===== src/rtl/direction_input_conditioner.sv =====
// direction_input_conditioner
//
// Front end for the direction decoder. Each raw push-button level is passed
// through a two-flop synchroniser and an independent debouncer. The debounced
// bits drive the decoder select lines directly. A settle counter holds
// `enable` low until the debounced combination has stopped changing for
// SETTLE_CYCLES edges. This hides the intermediate combinations that appear
// while two buttons are pressed slightly apart.
//
// Parameters
//   DEBOUNCE_CYCLES  consecutive differing synchronised samples needed before
//                    a debounced bit flips (>= 1)
//   SETTLE_CYCLES    unchanged edges needed before enable asserts (>= 1)
//
// Ports
//   clk        system clock, rising edge
//   rst        asynchronous active-high reset
//   btn_up     raw button, asynchronous to clk, may bounce
//   btn_left   raw button, asynchronous to clk, may bounce
//   btn_right  raw button, asynchronous to clk, may bounce
//   up         debounced btn_up (decoder select MSB), registered
//   left       debounced btn_left, registered
//   right      debounced btn_right (decoder select LSB), registered
//   enable     high while {up,left,right} has been stable >= SETTLE_CYCLES

module direction_input_conditioner #(
  parameter int unsigned DEBOUNCE_CYCLES = 4,
  parameter int unsigned SETTLE_CYCLES   = 8
) (
  input  logic clk,
  input  logic rst,
  input  logic btn_up,
  input  logic btn_left,
  input  logic btn_right,
  output logic up,
  output logic left,
  output logic right,
  output logic enable
);

  localparam int unsigned DW = $clog2(DEBOUNCE_CYCLES + 1);
  localparam int unsigned SW = $clog2(SETTLE_CYCLES + 1);

  // A debounced bit flips on the edge where the count would reach
  // DEBOUNCE_CYCLES, i.e. when the current count is one below it.
  localparam logic [DW-1:0] DLAST = DW'(DEBOUNCE_CYCLES - 1);
  localparam logic [SW-1:0] SMAX  = SW'(SETTLE_CYCLES);

  // Bit 2 = up, bit 1 = left, bit 0 = right, matching the decoder select.
  logic [2:0]    raw;
  logic [2:0]    s1_q, s2_q;
  logic [2:0]    deb_q, deb_d;
  logic [DW-1:0] dcnt_q [3];
  logic [DW-1:0] dcnt_d [3];
  logic [SW-1:0] scnt_q, scnt_d;
  logic          en_q, en_d;
  logic          changed;

  assign raw = {btn_up, btn_left, btn_right};

  // Synchroniser chains.
  always_ff @(posedge clk or posedge rst) begin
    if (rst) begin
      s1_q <= '0;
      s2_q <= '0;
    end else begin
      s1_q <= raw;
      s2_q <= s1_q;
    end
  end

  // Debouncers: any sample that agrees with the debounced value restarts
  // the count, so bounces shorter than DEBOUNCE_CYCLES never get through.
  always_comb begin
    for (int i = 0; i < 3; i++) begin
      deb_d[i]  = deb_q[i];
      dcnt_d[i] = '0;
      if (s2_q[i] != deb_q[i]) begin
        if (dcnt_q[i] == DLAST) begin
          deb_d[i] = s2_q[i];
        end else begin
          dcnt_d[i] = dcnt_q[i] + DW'(1);
        end
      end
    end
  end

  always_ff @(posedge clk or posedge rst) begin
    if (rst) begin
      deb_q <= '0;
      for (int i = 0; i < 3; i++) begin
        dcnt_q[i] <= '0;
      end
    end else begin
      deb_q <= deb_d;
      for (int i = 0; i < 3; i++) begin
        dcnt_q[i] <= dcnt_d[i];
      end
    end
  end

  // Settle tracking. enable is registered from the next counter value so it
  // drops on the same edge the outputs change and never glitches.
  assign changed = (deb_d != deb_q);

  always_comb begin
    scnt_d = scnt_q;
    if (changed) begin
      scnt_d = '0;
    end else if (scnt_q != SMAX) begin
      scnt_d = scnt_q + SW'(1);
    end
    en_d = (scnt_d == SMAX);
  end

  always_ff @(posedge clk or posedge rst) begin
    if (rst) begin
      scnt_q <= '0;
      en_q   <= 1'b0;
    end else begin
      scnt_q <= scnt_d;
      en_q   <= en_d;
    end
  end

  assign up     = deb_q[2];
  assign left   = deb_q[1];
  assign right  = deb_q[0];
  assign enable = en_q;

endmodule


===== config.mk =====
export PLATFORM = asap7
export DESIGN_NAME = direction_input_conditioner
export DESIGN_NICKNAME = d
export VERILOG_FILES = /design/src/rtl/direction_input_conditioner.sv
export SDC_FILE = /design/constraint.sdc
export NUM_CORES = 1
export LEC_CHECK = 0
export ABC_CLOCK_PERIOD_IN_PS = 200
export CORE_AREA = 2.5 2.5 8 9.6
export CORNER = TC
export CTS_CLUSTER_SIZE = 10
export DETAILED_ROUTE_END_ITERATION = 7
export DIE_AREA = 0 0 10.5 12.1
export DONT_BUFFER_PORTS = 1
export GPL_TIMING_DRIVEN = 0
export PLACE_DENSITY = 0.68
export SLEW_MARGIN = 20
export SYNTH_ARGS = -nofsm -noshare
export SYNTH_HDL_FRONTEND = slang
export SYNTH_SLANG_ARGS = --single-unit

===== constraint.sdc =====
# times in ps, capacitances in fF
create_clock -name clk -period 200 [get_ports clk]
set_clock_uncertainty 15 [all_clocks]
set_input_delay 10 -clock clk [delete_from_list [all_inputs] [get_ports clk]]
set_output_delay 10 -clock clk [all_outputs]
set_load 2 [all_outputs]

Word-level counts from Yosys, hierarchy flattened
Index checks and enable logic that the tools add are counted.
{"block": "word_totals", "register_bits": 23, "in_bits": 5, "output_inout_bits": 4, "wordCells": 35}
{"block": "op_classes", "n_addsub": 4, "eq_ne": 9, "muxes": 14}
{"operator": "2-to-1 mux 3 bit", "count": 6}
{"operator": "adder 3 x 1 -> 3 bit, second input constant", "count": 3}
{"operator": "equality test 3 x 2 -> 1 bit, second input constant", "count": 3}
{"operator": "2-to-1 mux 4 bit", "count": 2}
{"operator": "2-to-1 mux 1 bit", "count": 6}
{"operator": "adder 4 x 1 -> 4 bit, second input constant", "count": 1}
{"operator": "equality test 4 bit, second input constant", "count": 1}
{"operator": "inequality test 4 bit, second input constant", "count": 1}
{"operator": "inequality test 1 bit", "count": 3}
{"operator": "inequality test 3 bit", "count": 1}

Longest topological paths before layout
Gate-level depths: netlist (run 1).
{"block": "depth", "word_depth": 6, "ltp_mapped": 3}

Worst setup path after synthesis (run 1)
No wires, ideal clock.
{"block": "synth_timing", "path_type": "register to register", "startpoint": "register dcnt_q[3] in the netlist's numbering", "endpoint": "register en_q, in the netlist enable", "setup_ps": 8.5, "arrival_ps": 182.9, "slack_ps": -6.4, "stages_incl_launch_ff": 4, "path_buffers": 0, "path_cell_list": "DFFASRHQNx1 > OR2x2 > OA33x2 > OA211x2"}
{"block": "synth_via", "elab_chain_cells": 6}
{"element": "start: declaration", "line_no": "53", "text": "logic [DW-1:0] dcnt_q [3];"}
{"element": "start signal: indexed assignment", "line_no": "97", "text": "dcnt_q[i] <= dcnt_d[i];"}
{"element": "equality test 3 x 2 -> 1 bit", "line_no": "79", "text": "if (dcnt_q[i] == DLAST) begin"}
{"element": "2-to-1 mux 1 bit", "line_no": "79"}
{"element": "2-to-1 mux 1 bit", "line_no": "78", "text": "if (s2_q[i] != deb_q[i]) begin"}
{"element": "inequality test 3 bit", "line_no": "104", "text": "assign changed = (deb_d != deb_q);"}
{"element": "2-to-1 mux 4 bit", "line_no": "108", "text": "if (changed) begin"}
{"element": "equality test 4 bit", "line_no": "113", "text": "en_d = (scnt_d == SMAX);"}
{"element": "net en_d", "line_no": "56", "text": "logic en_q, en_d;"}
{"element": "end signal: assignment", "line_no": "122", "text": "en_q <= en_d;"}
{"element": "end: declaration", "line_no": "56"}
The timed path passes the listed nets, and every way through them passes these cells.

Worst setup path after layout (run 1)
{"block": "layout_timing", "startpoint": "register deb_q[1]", "endpoint": "register scnt_q[3]"}
{"block": "layout_via", "elab_chain_cells": 4}
{"element": "start: declaration", "line_no": "52", "text": "logic [2:0] deb_q, deb_d;"}
{"element": "start signal: assignment", "line_no": "90", "text": "deb_q <= '0;"}
{"element": "start signal: assignment", "line_no": "95", "text": "deb_q <= deb_d;"}
{"element": "2-to-1 mux 1 bit or inequality test 1 bit (tied branches)", "line_no": "79, 78"}
{"element": "2-to-1 mux 1 bit", "line_no": "78"}
{"element": "inequality test 3 bit *", "line_no": "104"}
{"element": "2-to-1 mux 4 bit *", "line_no": "108"}
{"element": "net scnt_d[3]", "line_no": "55", "text": "logic [SW-1:0] scnt_q, scnt_d;"}
{"element": "end signal: assignment", "line_no": "121", "text": "scnt_q <= scnt_d;"}
{"element": "end: declaration", "line_no": "55"}
The timed path passes the listed nets; every way through them passes the cells marked *.

==> results.cfg, run 1 <==
[finish]
layout.cells.most_common_list = 23 x BUFx2, 23 x DFFASRHQNx1, 23 x TIEHIx1
stdcell_area_um2 = 19.7
final_core_util_pct = 53.4
fin_cells = 188
nFillCells = 195
nets = 144
drive_gt1_share_pct = 44.2
synthToLayoutAreaGrowth_pct = 36.7
antenna_cells = 0

[worst_setup_path]
path_delay_family = compound AO/OA/AOI/OAI gates
slowest_stage = DFFASRHQNx1
cp-start-kind = flip-flop
max_stage_delay_ps = 74
crit_required_ps = 229
cp_num_buf_inv = 0
crit_type = reg -> reg
cp_cell_sequence = XNOR2x1, OA33x2, OA211x2
end_kind = flip-flop
crit_fanout = 5
crit_arrival_ps = 235

[cts]
htreeDepth = 1
cts-buffers-inserted = 3
cts_tree = built
clock_latency_ps = 47
cts.sinks = 23
cts.clk_slew.worst_paths_ps = 36
root_buffer = BUFx2
cts_buffer_depth = 2

[synthesis]
yosysUniqueCellTypes = 20
synth_seq_area_share_pct = 60.6
synth.top_cell.area_share_pct = 60.6
synth_top_cells_by_area = DFFASRHQNx1 61%, XOR2x2 7.8%, AND2x2 4.3%
syn-instance-count = 81
ys_warn_count = 1
synth_top_area_cell = DFFASRHQNx1
postSynthAreaPerCell_um2 = 0.177
synth_seq_cells = 23
syn-cell-area_um2 = 14.4

[power_and_ir_drop]
power_density_nw_per_um2 = 25800
clkPwrFrac_pct = 11.5
seqPwrFrac_pct = 40.8
p_comb_share_pct = 47.7
p_sw_share_pct = 33.6
power.internal_uw = 337
finalPower_uw = 507
p_leak_nw = 11.8
irDropWorstVdd_mv = 10.4
p_switching_uw = 171

[floorplan]
pin_count = 9
die_area_um2 = 127
core-area_um2 = 36.8
dieHeight_um = 12.1
row_count = 25
initial_core_util_pct = 39.0
die-width_um = 10.5

[global_routing]
grt.total_usage_pct = 2.35
grt_pass1_vias = 888
overflow = 0
grt_pass1_wl_um = 401
grt_max_degree = 24

[timing]
setup_viol = 4
slew_viol_final = 0
fin_crit_sh_pct = 103
fin_tns_setup_ps = -15.1
worst_slack_ps = -5.73
fin_crit_ps = 206
max_freq_mhz = 4860
rsz0062_at_grt = yes
hold_viol = 0
hold-worst-slack_ps = 9.38
worst_slew_pin_slew_ps = 98.3
maxSlewHeadroom_pct = 69.3

[routing]
dr.pass1.iters = 2
vias = 884
wl_um = 225
via_per_inst = 4.70
drcViolationCount = 0
ant_nets = 0
drt_iter0_markers = 24
wl_per_cell_um = 1.20

[placement]
post-place-ws_ps = -15.5
placed_cells = 153
dpl_cell_area_um2 = 16.8
place.gp.congestion = 0.449
dp_hpwl_um = 156
portBuffers = 0

[outcome]
status = finished with violations
violations = negative setup slack

[flow_run]
cap_violations = 0

[hold_path]
hold_class = in -> reg
[routing by layer]
| metal | up-vias | GRT usage (%) | routed length (um) |
|---|---|---|---|
| M6 | 0 | 0 | 0 |
| M5 | 0 | 0.876 | 7 |
| M2 | 504 | 4.78 | 86 |
| M7 | - | 0 | 0 |
| M3 | 27 | 4.82 | 124 |
| M1 | 345 | - | - |
| M4 | 8 | 0.883 | 8 |
[layout make-up]
class | count | area [um^2] | share of cell area, %
well taps | 50 | 1.46 | 7.42
flip-flops and latches | 23 | 8.72 | 44.4
clock buffers | 4 | 0.292 | 1.48
inverters | 12 | 0.525 | 2.67
repair buffers | 31 | 2.43 | 12.4
multi-input cells | 45 | 5.22 | 26.6
tie cells | 23 | 1.01 | 5.12
[worst paths after layout]
kind | startpoint | end | slack [ps] | depth (start not counted)
max reg2reg | deb_q[1] | scnt_q[3] | -6 | 3
min in group asynchronous | rst | dcnt_q[2] | 12 | 5
max in group asynchronous | rst | scnt_q[0] | 129 | 5
max | deb_q[1] | scnt_q[3] | -6 | 3
min | btn_left | s1_q[1] | 9 | 5
min reg2reg | s1_q[1] | s2_q[1] | 30 | 1
[worst register-to-register path, stage delays in order, from the launching register on]
cell	delay (ps)
DFFASRHQNx1	74
XNOR2x1	26
OA33x2	47
OA211x2	40
[flip-flops by register name, indices dropped and copies added, names as in the netlist]
name and flops:
dcnt_q 9, scnt_q 4, deb_q 3, s1_q 3, s2_q 3, enable 1
[power by group through the flow]
stage / Combinational, mW / Clock [mW] / Sequential, mW
global placement: 0.171 / 0 / 0.226
finish: 0.242 / 0.0586 / 0.207
CTS: 0.243 / 0.0601 / 0.207
floorplan: 0.161 / 0 / 0.222
detailed placement: 0.174 / 0 / 0.229
global route: 0.253 / 0.0639 / 0.210
[what timing repair did]
item	CTS	global route
hold buffers	19	0
setup buffers	12	0
gates resized for setup	1	0
setup endpoints to repair	5	5
endpoints found under the hold margin	26	0
pin swaps	2	2
gates cloned	0	0
[Yosys cell counts (all sizes together)]
cell type,n
AND2,7
OA211,3
NAND2,1
OR3,1
XNOR2,2
DFFASRHQN,23
NOR2,6
TIEHI,1
AND3,6
INV,12
OR2,2
OAI21,1
XOR2,7
AOI21,1
AND4,3
OA21,2
NAND3,2
OA33,1
[kinds of logic (layout without fill, tap and decap cells)]
logic type | Yosys count | count (layout) | share of synthesized area, %
buffers and inverters | 12 | 47 | 3.65
flip-flops | 23 | 23 | 60.6
AO/OA/AOI/OAI | 8 | 8 | 6.49
AND/OR/NAND/NOR | 28 | 28 | 18.7
other | 1 | 23 | 0.304
XOR/XNOR | 9 | 9 | 10.2
(Power assumes the default switching activity.)
==> inputs of run 2 (changes only) <==
CORE_AREA = 0.5 0.5 6.6 6.8   (was 2.5 2.5 8 9.6)
DIE_AREA = 0 0 7.1 7.3   (was 0 0 10.5 12.1)
PLACE_DENSITY = 0.69   (was 0.68)
SKIP_LAST_GASP = 1   (was not set)
==> results.cfg, run 2 (same netlist as run 1, synthesis figures left out) <==
[finish]
stdcell_area_um2 = 19.4
drive_gt1_share_pct = 43.8
multi_input_comb_area_um2 = 5.22
largestRegisters = dcnt_q: 9 flops, scnt_q: 4 flops
synthToLayoutAreaGrowth_pct = 35.3
nets = 143
fin_cells = 183
largest_reg_flops = 9
layout.cells.most_common_list = 23 x BUFx2, 23 x DFFASRHQNx1, 23 x TIEHIx1
nFillCells = 180
antenna_cells = 0
seq_area_um2 = 8.72
regMostFlops = dcnt_q

[power_and_ir_drop]
p_comb_share_pct = 46.5
finalPower_uw = 502
power.internal_uw = 334
irDropWorstVdd_mv = 7.50
seqPwrFrac_pct = 41.6
power_density_nw_per_um2 = 25800
p_switching_uw = 167
p_sw_share_pct = 33.4
clkPwrFrac_pct = 11.9
p_leak_nw = 11.7

[cts]
cts_tree = built
root_buffer = BUFx2
htreeDepth = 1
cts_buffer_depth = 2
cts-buffers-inserted = 3
clock_latency_ps = 48
cts.sinks = 23
cts.clk_slew.worst_paths_ps = 38

[placement]
placed_cells = 149
dp_hpwl_um = 133
dpl_cell_area_um2 = 16.7
portBuffers = 0
post-place-ws_ps = -14.7
place.gp.congestion = 0.471

[worst_setup_path]
crit_type = reg -> reg
cp-start-kind = flip-flop
crit_arrival_ps = 236
crit_required_ps = 229
end_kind = flip-flop
crit_fanout = 5

[routing]
via_per_inst = 4.78
wl_m3_um = 110
ant_nets = 0
wl_m4_um = 14
drcViolationCount = 0
drt-m2-wl_um = 74
wl_per_cell_um = 1.09
drt_iter0_markers = 47
wl_um = 200
vias = 874
dr.pass1.iters = 3

[timing]
worst_slew_pin_slew_ps = 95.4
fin_crit_sh_pct = 103
hold_viol = 0
setup_viol = 5
max_freq_mhz = 4840
slew_viol_final = 0
hold-worst-slack_ps = 8.27
fin_crit_ps = 207
rsz0062_at_grt = yes
maxSlewHeadroom_pct = 70.2
worst_slack_ps = -6.61

[floorplan]
initial_core_util_pct = 38.3
pin_count = 9
dieHeight_um = 7.30
die_area_um2 = 51.8
core-area_um2 = 37.6
die-width_um = 7.10
row_count = 23

[global_routing]
grt_max_degree = 24
grt_pass1_vias = 902
overflow = 0
grt_pass1_wl_um = 359
grt.total_usage_pct = 5.59

[outcome]
violations = negative setup slack
status = finished with violations

[hold_path]
hold_class = in -> reg

[flow_run]
cap_violations = 0
==> run 2: power by group through the flow <==
stage                     clock (mW)  sequential, mW  combinational [mW]
after floorplan                    0           0.222               0.161
after global placement             0           0.226               0.168
after detailed placement           0           0.228               0.171
after CTS                     0.0600           0.209               0.233
after global routing          0.0638           0.212               0.242
final                         0.0597           0.209               0.233
==> run 2: path summary, 6_finish.rpt <==
check,end,start,cells after the start,slack [ps]
min in group asynchronous,s1_q[2],rst,5,13
worst min register to register,s2_q[1],s1_q[1],1,30
worst max register to register,enable,deb_q[1],3,-7
worst max-delay path,enable,deb_q[1],3,-7
worst min-delay path,s1_q[2],btn_up,5,8
max in group asynchronous,enable,rst,5,126
==> run 2: through the flow <==
stage | util, % | setup TNS [ps]
global placement | 44.4 | -46.5
finish | 51.8 | -20.8
global route | 51.8 | -34.2
floorplan | - | -14.4
detailed placement | 44.4 | -57.7
CTS | 51.8 | -17.7
==> run 2: critical path, cell delays in order, from the launching register on <==
cell         delay, ps
DFFASRHQNx1         75
XNOR2x1             26
OA33x2              47
OA211x2             39
==> run 2: cell type report <==
class                      instances  share of cell area [%]
inverter                          12                    2.70
multi-input combinational         45                    26.8
timing repair buffer              30                    12.1
clock buffer                       4                    1.50
sequential                        23                    44.8
tie                               23                    5.17
tap                               46                    6.90
==> run 2: layer usage <==
| metal | vias up | share of wire [%] | global-route usage [%] |
|---|---|---|---|
| M7 | - | 0 | 0 |
| M6 | 0 | 0 | 0 |
| M5 | 0 | 0.50 | 1.35 |
| M4 | 4 | 7.0 | 1.64 |
| M3 | 39 | 55 | 13.3 |
| M2 | 488 | 37 | 10.6 |
| M1 | 343 | - | - |
==> run 2: repair_timing <==
| item | 4_1_cts | 5_1_grt |
|---|---|---|
| endpoints found under the setup margin | 5 | 5 |
| setup buffers | 11 | 0 |
| gates resized for setup | 1 | 0 |
| pin swaps | 3 | 0 |
| hold endpoints to repair | 26 | 0 |
| hold buffers | 19 | 0 |
==> inputs of run 3 (changes only) <==
CORE_AREA = 1 1 7.1 7.3   (was 0.5 0.5 6.6 6.8)
DIE_AREA = 0 0 8.1 8.3   (was 0 0 7.1 7.3)
RECOVER_POWER = 25   (was not set)
==> results.cfg, run 3 (same netlist as run 1, synthesis figures left out) <==
[timing]
worst_slew_pin_slew_ps = 95.6
hold-worst-slack_ps = 9.32
rsz0062_at_grt = yes
worst_slack_ps = -6.00
fin_crit_ps = 206
slew_viol_final = 0
maxSlewHeadroom_pct = 70.1
setup_viol = 4
hold_viol = 0
max_freq_mhz = 4850
fin_crit_sh_pct = 103

[worst_setup_path]
crit_type = reg -> reg
crit_fanout = 5
crit_arrival_ps = 235
end_kind = flip-flop
crit_required_ps = 229
cp-start-kind = flip-flop

[placement]
dpl_cell_area_um2 = 16.7
post-place-ws_ps = -14.1
portBuffers = 0
dp_hpwl_um = 132
place.gp.congestion = 0.471

[routing]
via_per_inst = 4.81
ant_nets = 0
drt_iter0_markers = 17
dr.pass1.iters = 4
vias = 885
wl_um = 212
wl_per_cell_um = 1.15
drcViolationCount = 0

[power_and_ir_drop]
p_leak_nw = 11.8
power.internal_uw = 337
finalPower_uw = 506
p_sw_share_pct = 33.4
irDropWorstVdd_mv = 7.22
seqPwrFrac_pct = 41.3
p_comb_share_pct = 46.9
power_density_nw_per_um2 = 25900
clkPwrFrac_pct = 11.9
p_switching_uw = 169

[outcome]
status = finished with violations
violations = negative setup slack

[cts]
root_buffer = BUFx2
clock_latency_ps = 48
cts_tree = built
cts_buffer_depth = 2
cts.clk_slew.worst_paths_ps = 38
cts-buffers-inserted = 3
cts.sinks = 23
htreeDepth = 1

[hold_path]
hold_class = in -> reg

[finish]
stdcell_area_um2 = 19.5
synthToLayoutAreaGrowth_pct = 35.9
layout.cells.most_common_list = 23 x BUFx2, 23 x DFFASRHQNx1, 23 x TIEHIx1
nFillCells = 189
nets = 144
largestRegisters = dcnt_q: 9 flops, scnt_q: 4 flops
antenna_cells = 0
largest_reg_flops = 9
final_core_util_pct = 52.0
regMostFlops = dcnt_q
multi_input_comb_area_um2 = 5.22
drive_gt1_share_pct = 44.2
seq_area_um2 = 8.72

[floorplan]
row_count = 23
die-width_um = 8.10
pin_count = 9
dieHeight_um = 8.30
initial_core_util_pct = 38.3
die_area_um2 = 67.2
core-area_um2 = 37.6

[global_routing]
grt_pass1_vias = 881
overflow = 0
grt.total_usage_pct = 4.40
grt_pass1_wl_um = 382
grt_max_degree = 24

[flow_run]
cap_violations = 0
[run 3: metrics by stage]
| step | std cells | TNS [ps] |
|---|---|---|
| 2_1_floorplan | 103 | -14.4 |
| 3_3_place_gp | 149 | -46.2 |
| 3_5_place_dp | 149 | -56.2 |
| 4_1_cts | 183 | -17.0 |
| 5_1_grt | 184 | -29.0 |
| 6_report | 184 | -17.5 |
[run 3: path summary, 6_finish.rpt]
check / startpoint / to / slack (ps) / cells past startpoint
max reg2reg: deb_q[1] / enable / -6 / 3
min in group asynchronous: rst / s1_q[2] / 11 / 5
max: deb_q[1] / enable / -6 / 3
min: btn_left / s1_q[1] / 9 / 5
max in group asynchronous: rst / scnt_q[3] / 130 / 5
min reg2reg: s1_q[1] / s2_q[1] / 28 / 1
[run 3: worst max-delay path: stages, from the launching register on]
cell	delay, ps
DFFASRHQNx1	74
XNOR2x1	27
OA33x2	47
OA211x2	39
[run 3: per-layer routing]
metal | global-route usage (%) | share of wire [%] | wire length [um]
M7 | 0 | 0 | 0
M6 | 0 | 0 | 0
M5 | 1.18 | 0.94 | 2
M4 | 1.34 | 7.1 | 15
M3 | 9.82 | 54 | 115
M2 | 9.02 | 37 | 79
[run 3: final cells by class]
| class | instances | area share [%] |
|---|---|---|
| sequential | 23 | 44.6 |
| multi-input combinational | 45 | 26.7 |
| timing repair buffer | 31 | 12.5 |
| tap | 46 | 6.87 |
| tie | 23 | 5.15 |
| inverter | 12 | 2.69 |
| clock buffer | 4 | 1.49 |
[run 3: power groups by stage]
stage / sequential (mW) / combinational (mW) / clock (mW)
2_1_floorplan: 0.222 / 0.161 / 0
4_1_cts: 0.210 / 0.234 / 0.0605
3_5_place_dp: 0.228 / 0.172 / 0
5_1_grt: 0.213 / 0.248 / 0.0645
3_3_place_gp: 0.226 / 0.169 / 0
6_report: 0.209 / 0.237 / 0.0599
[run 3: repair_timing]
action,in CTS,in global routing
setup buffers,11,1
hold buffers,19,0
gates cloned,0,0
gates resized for setup,1,0
hold endpoints to repair,26,0
endpoints found under the setup margin,5,5
pin swaps,3,0
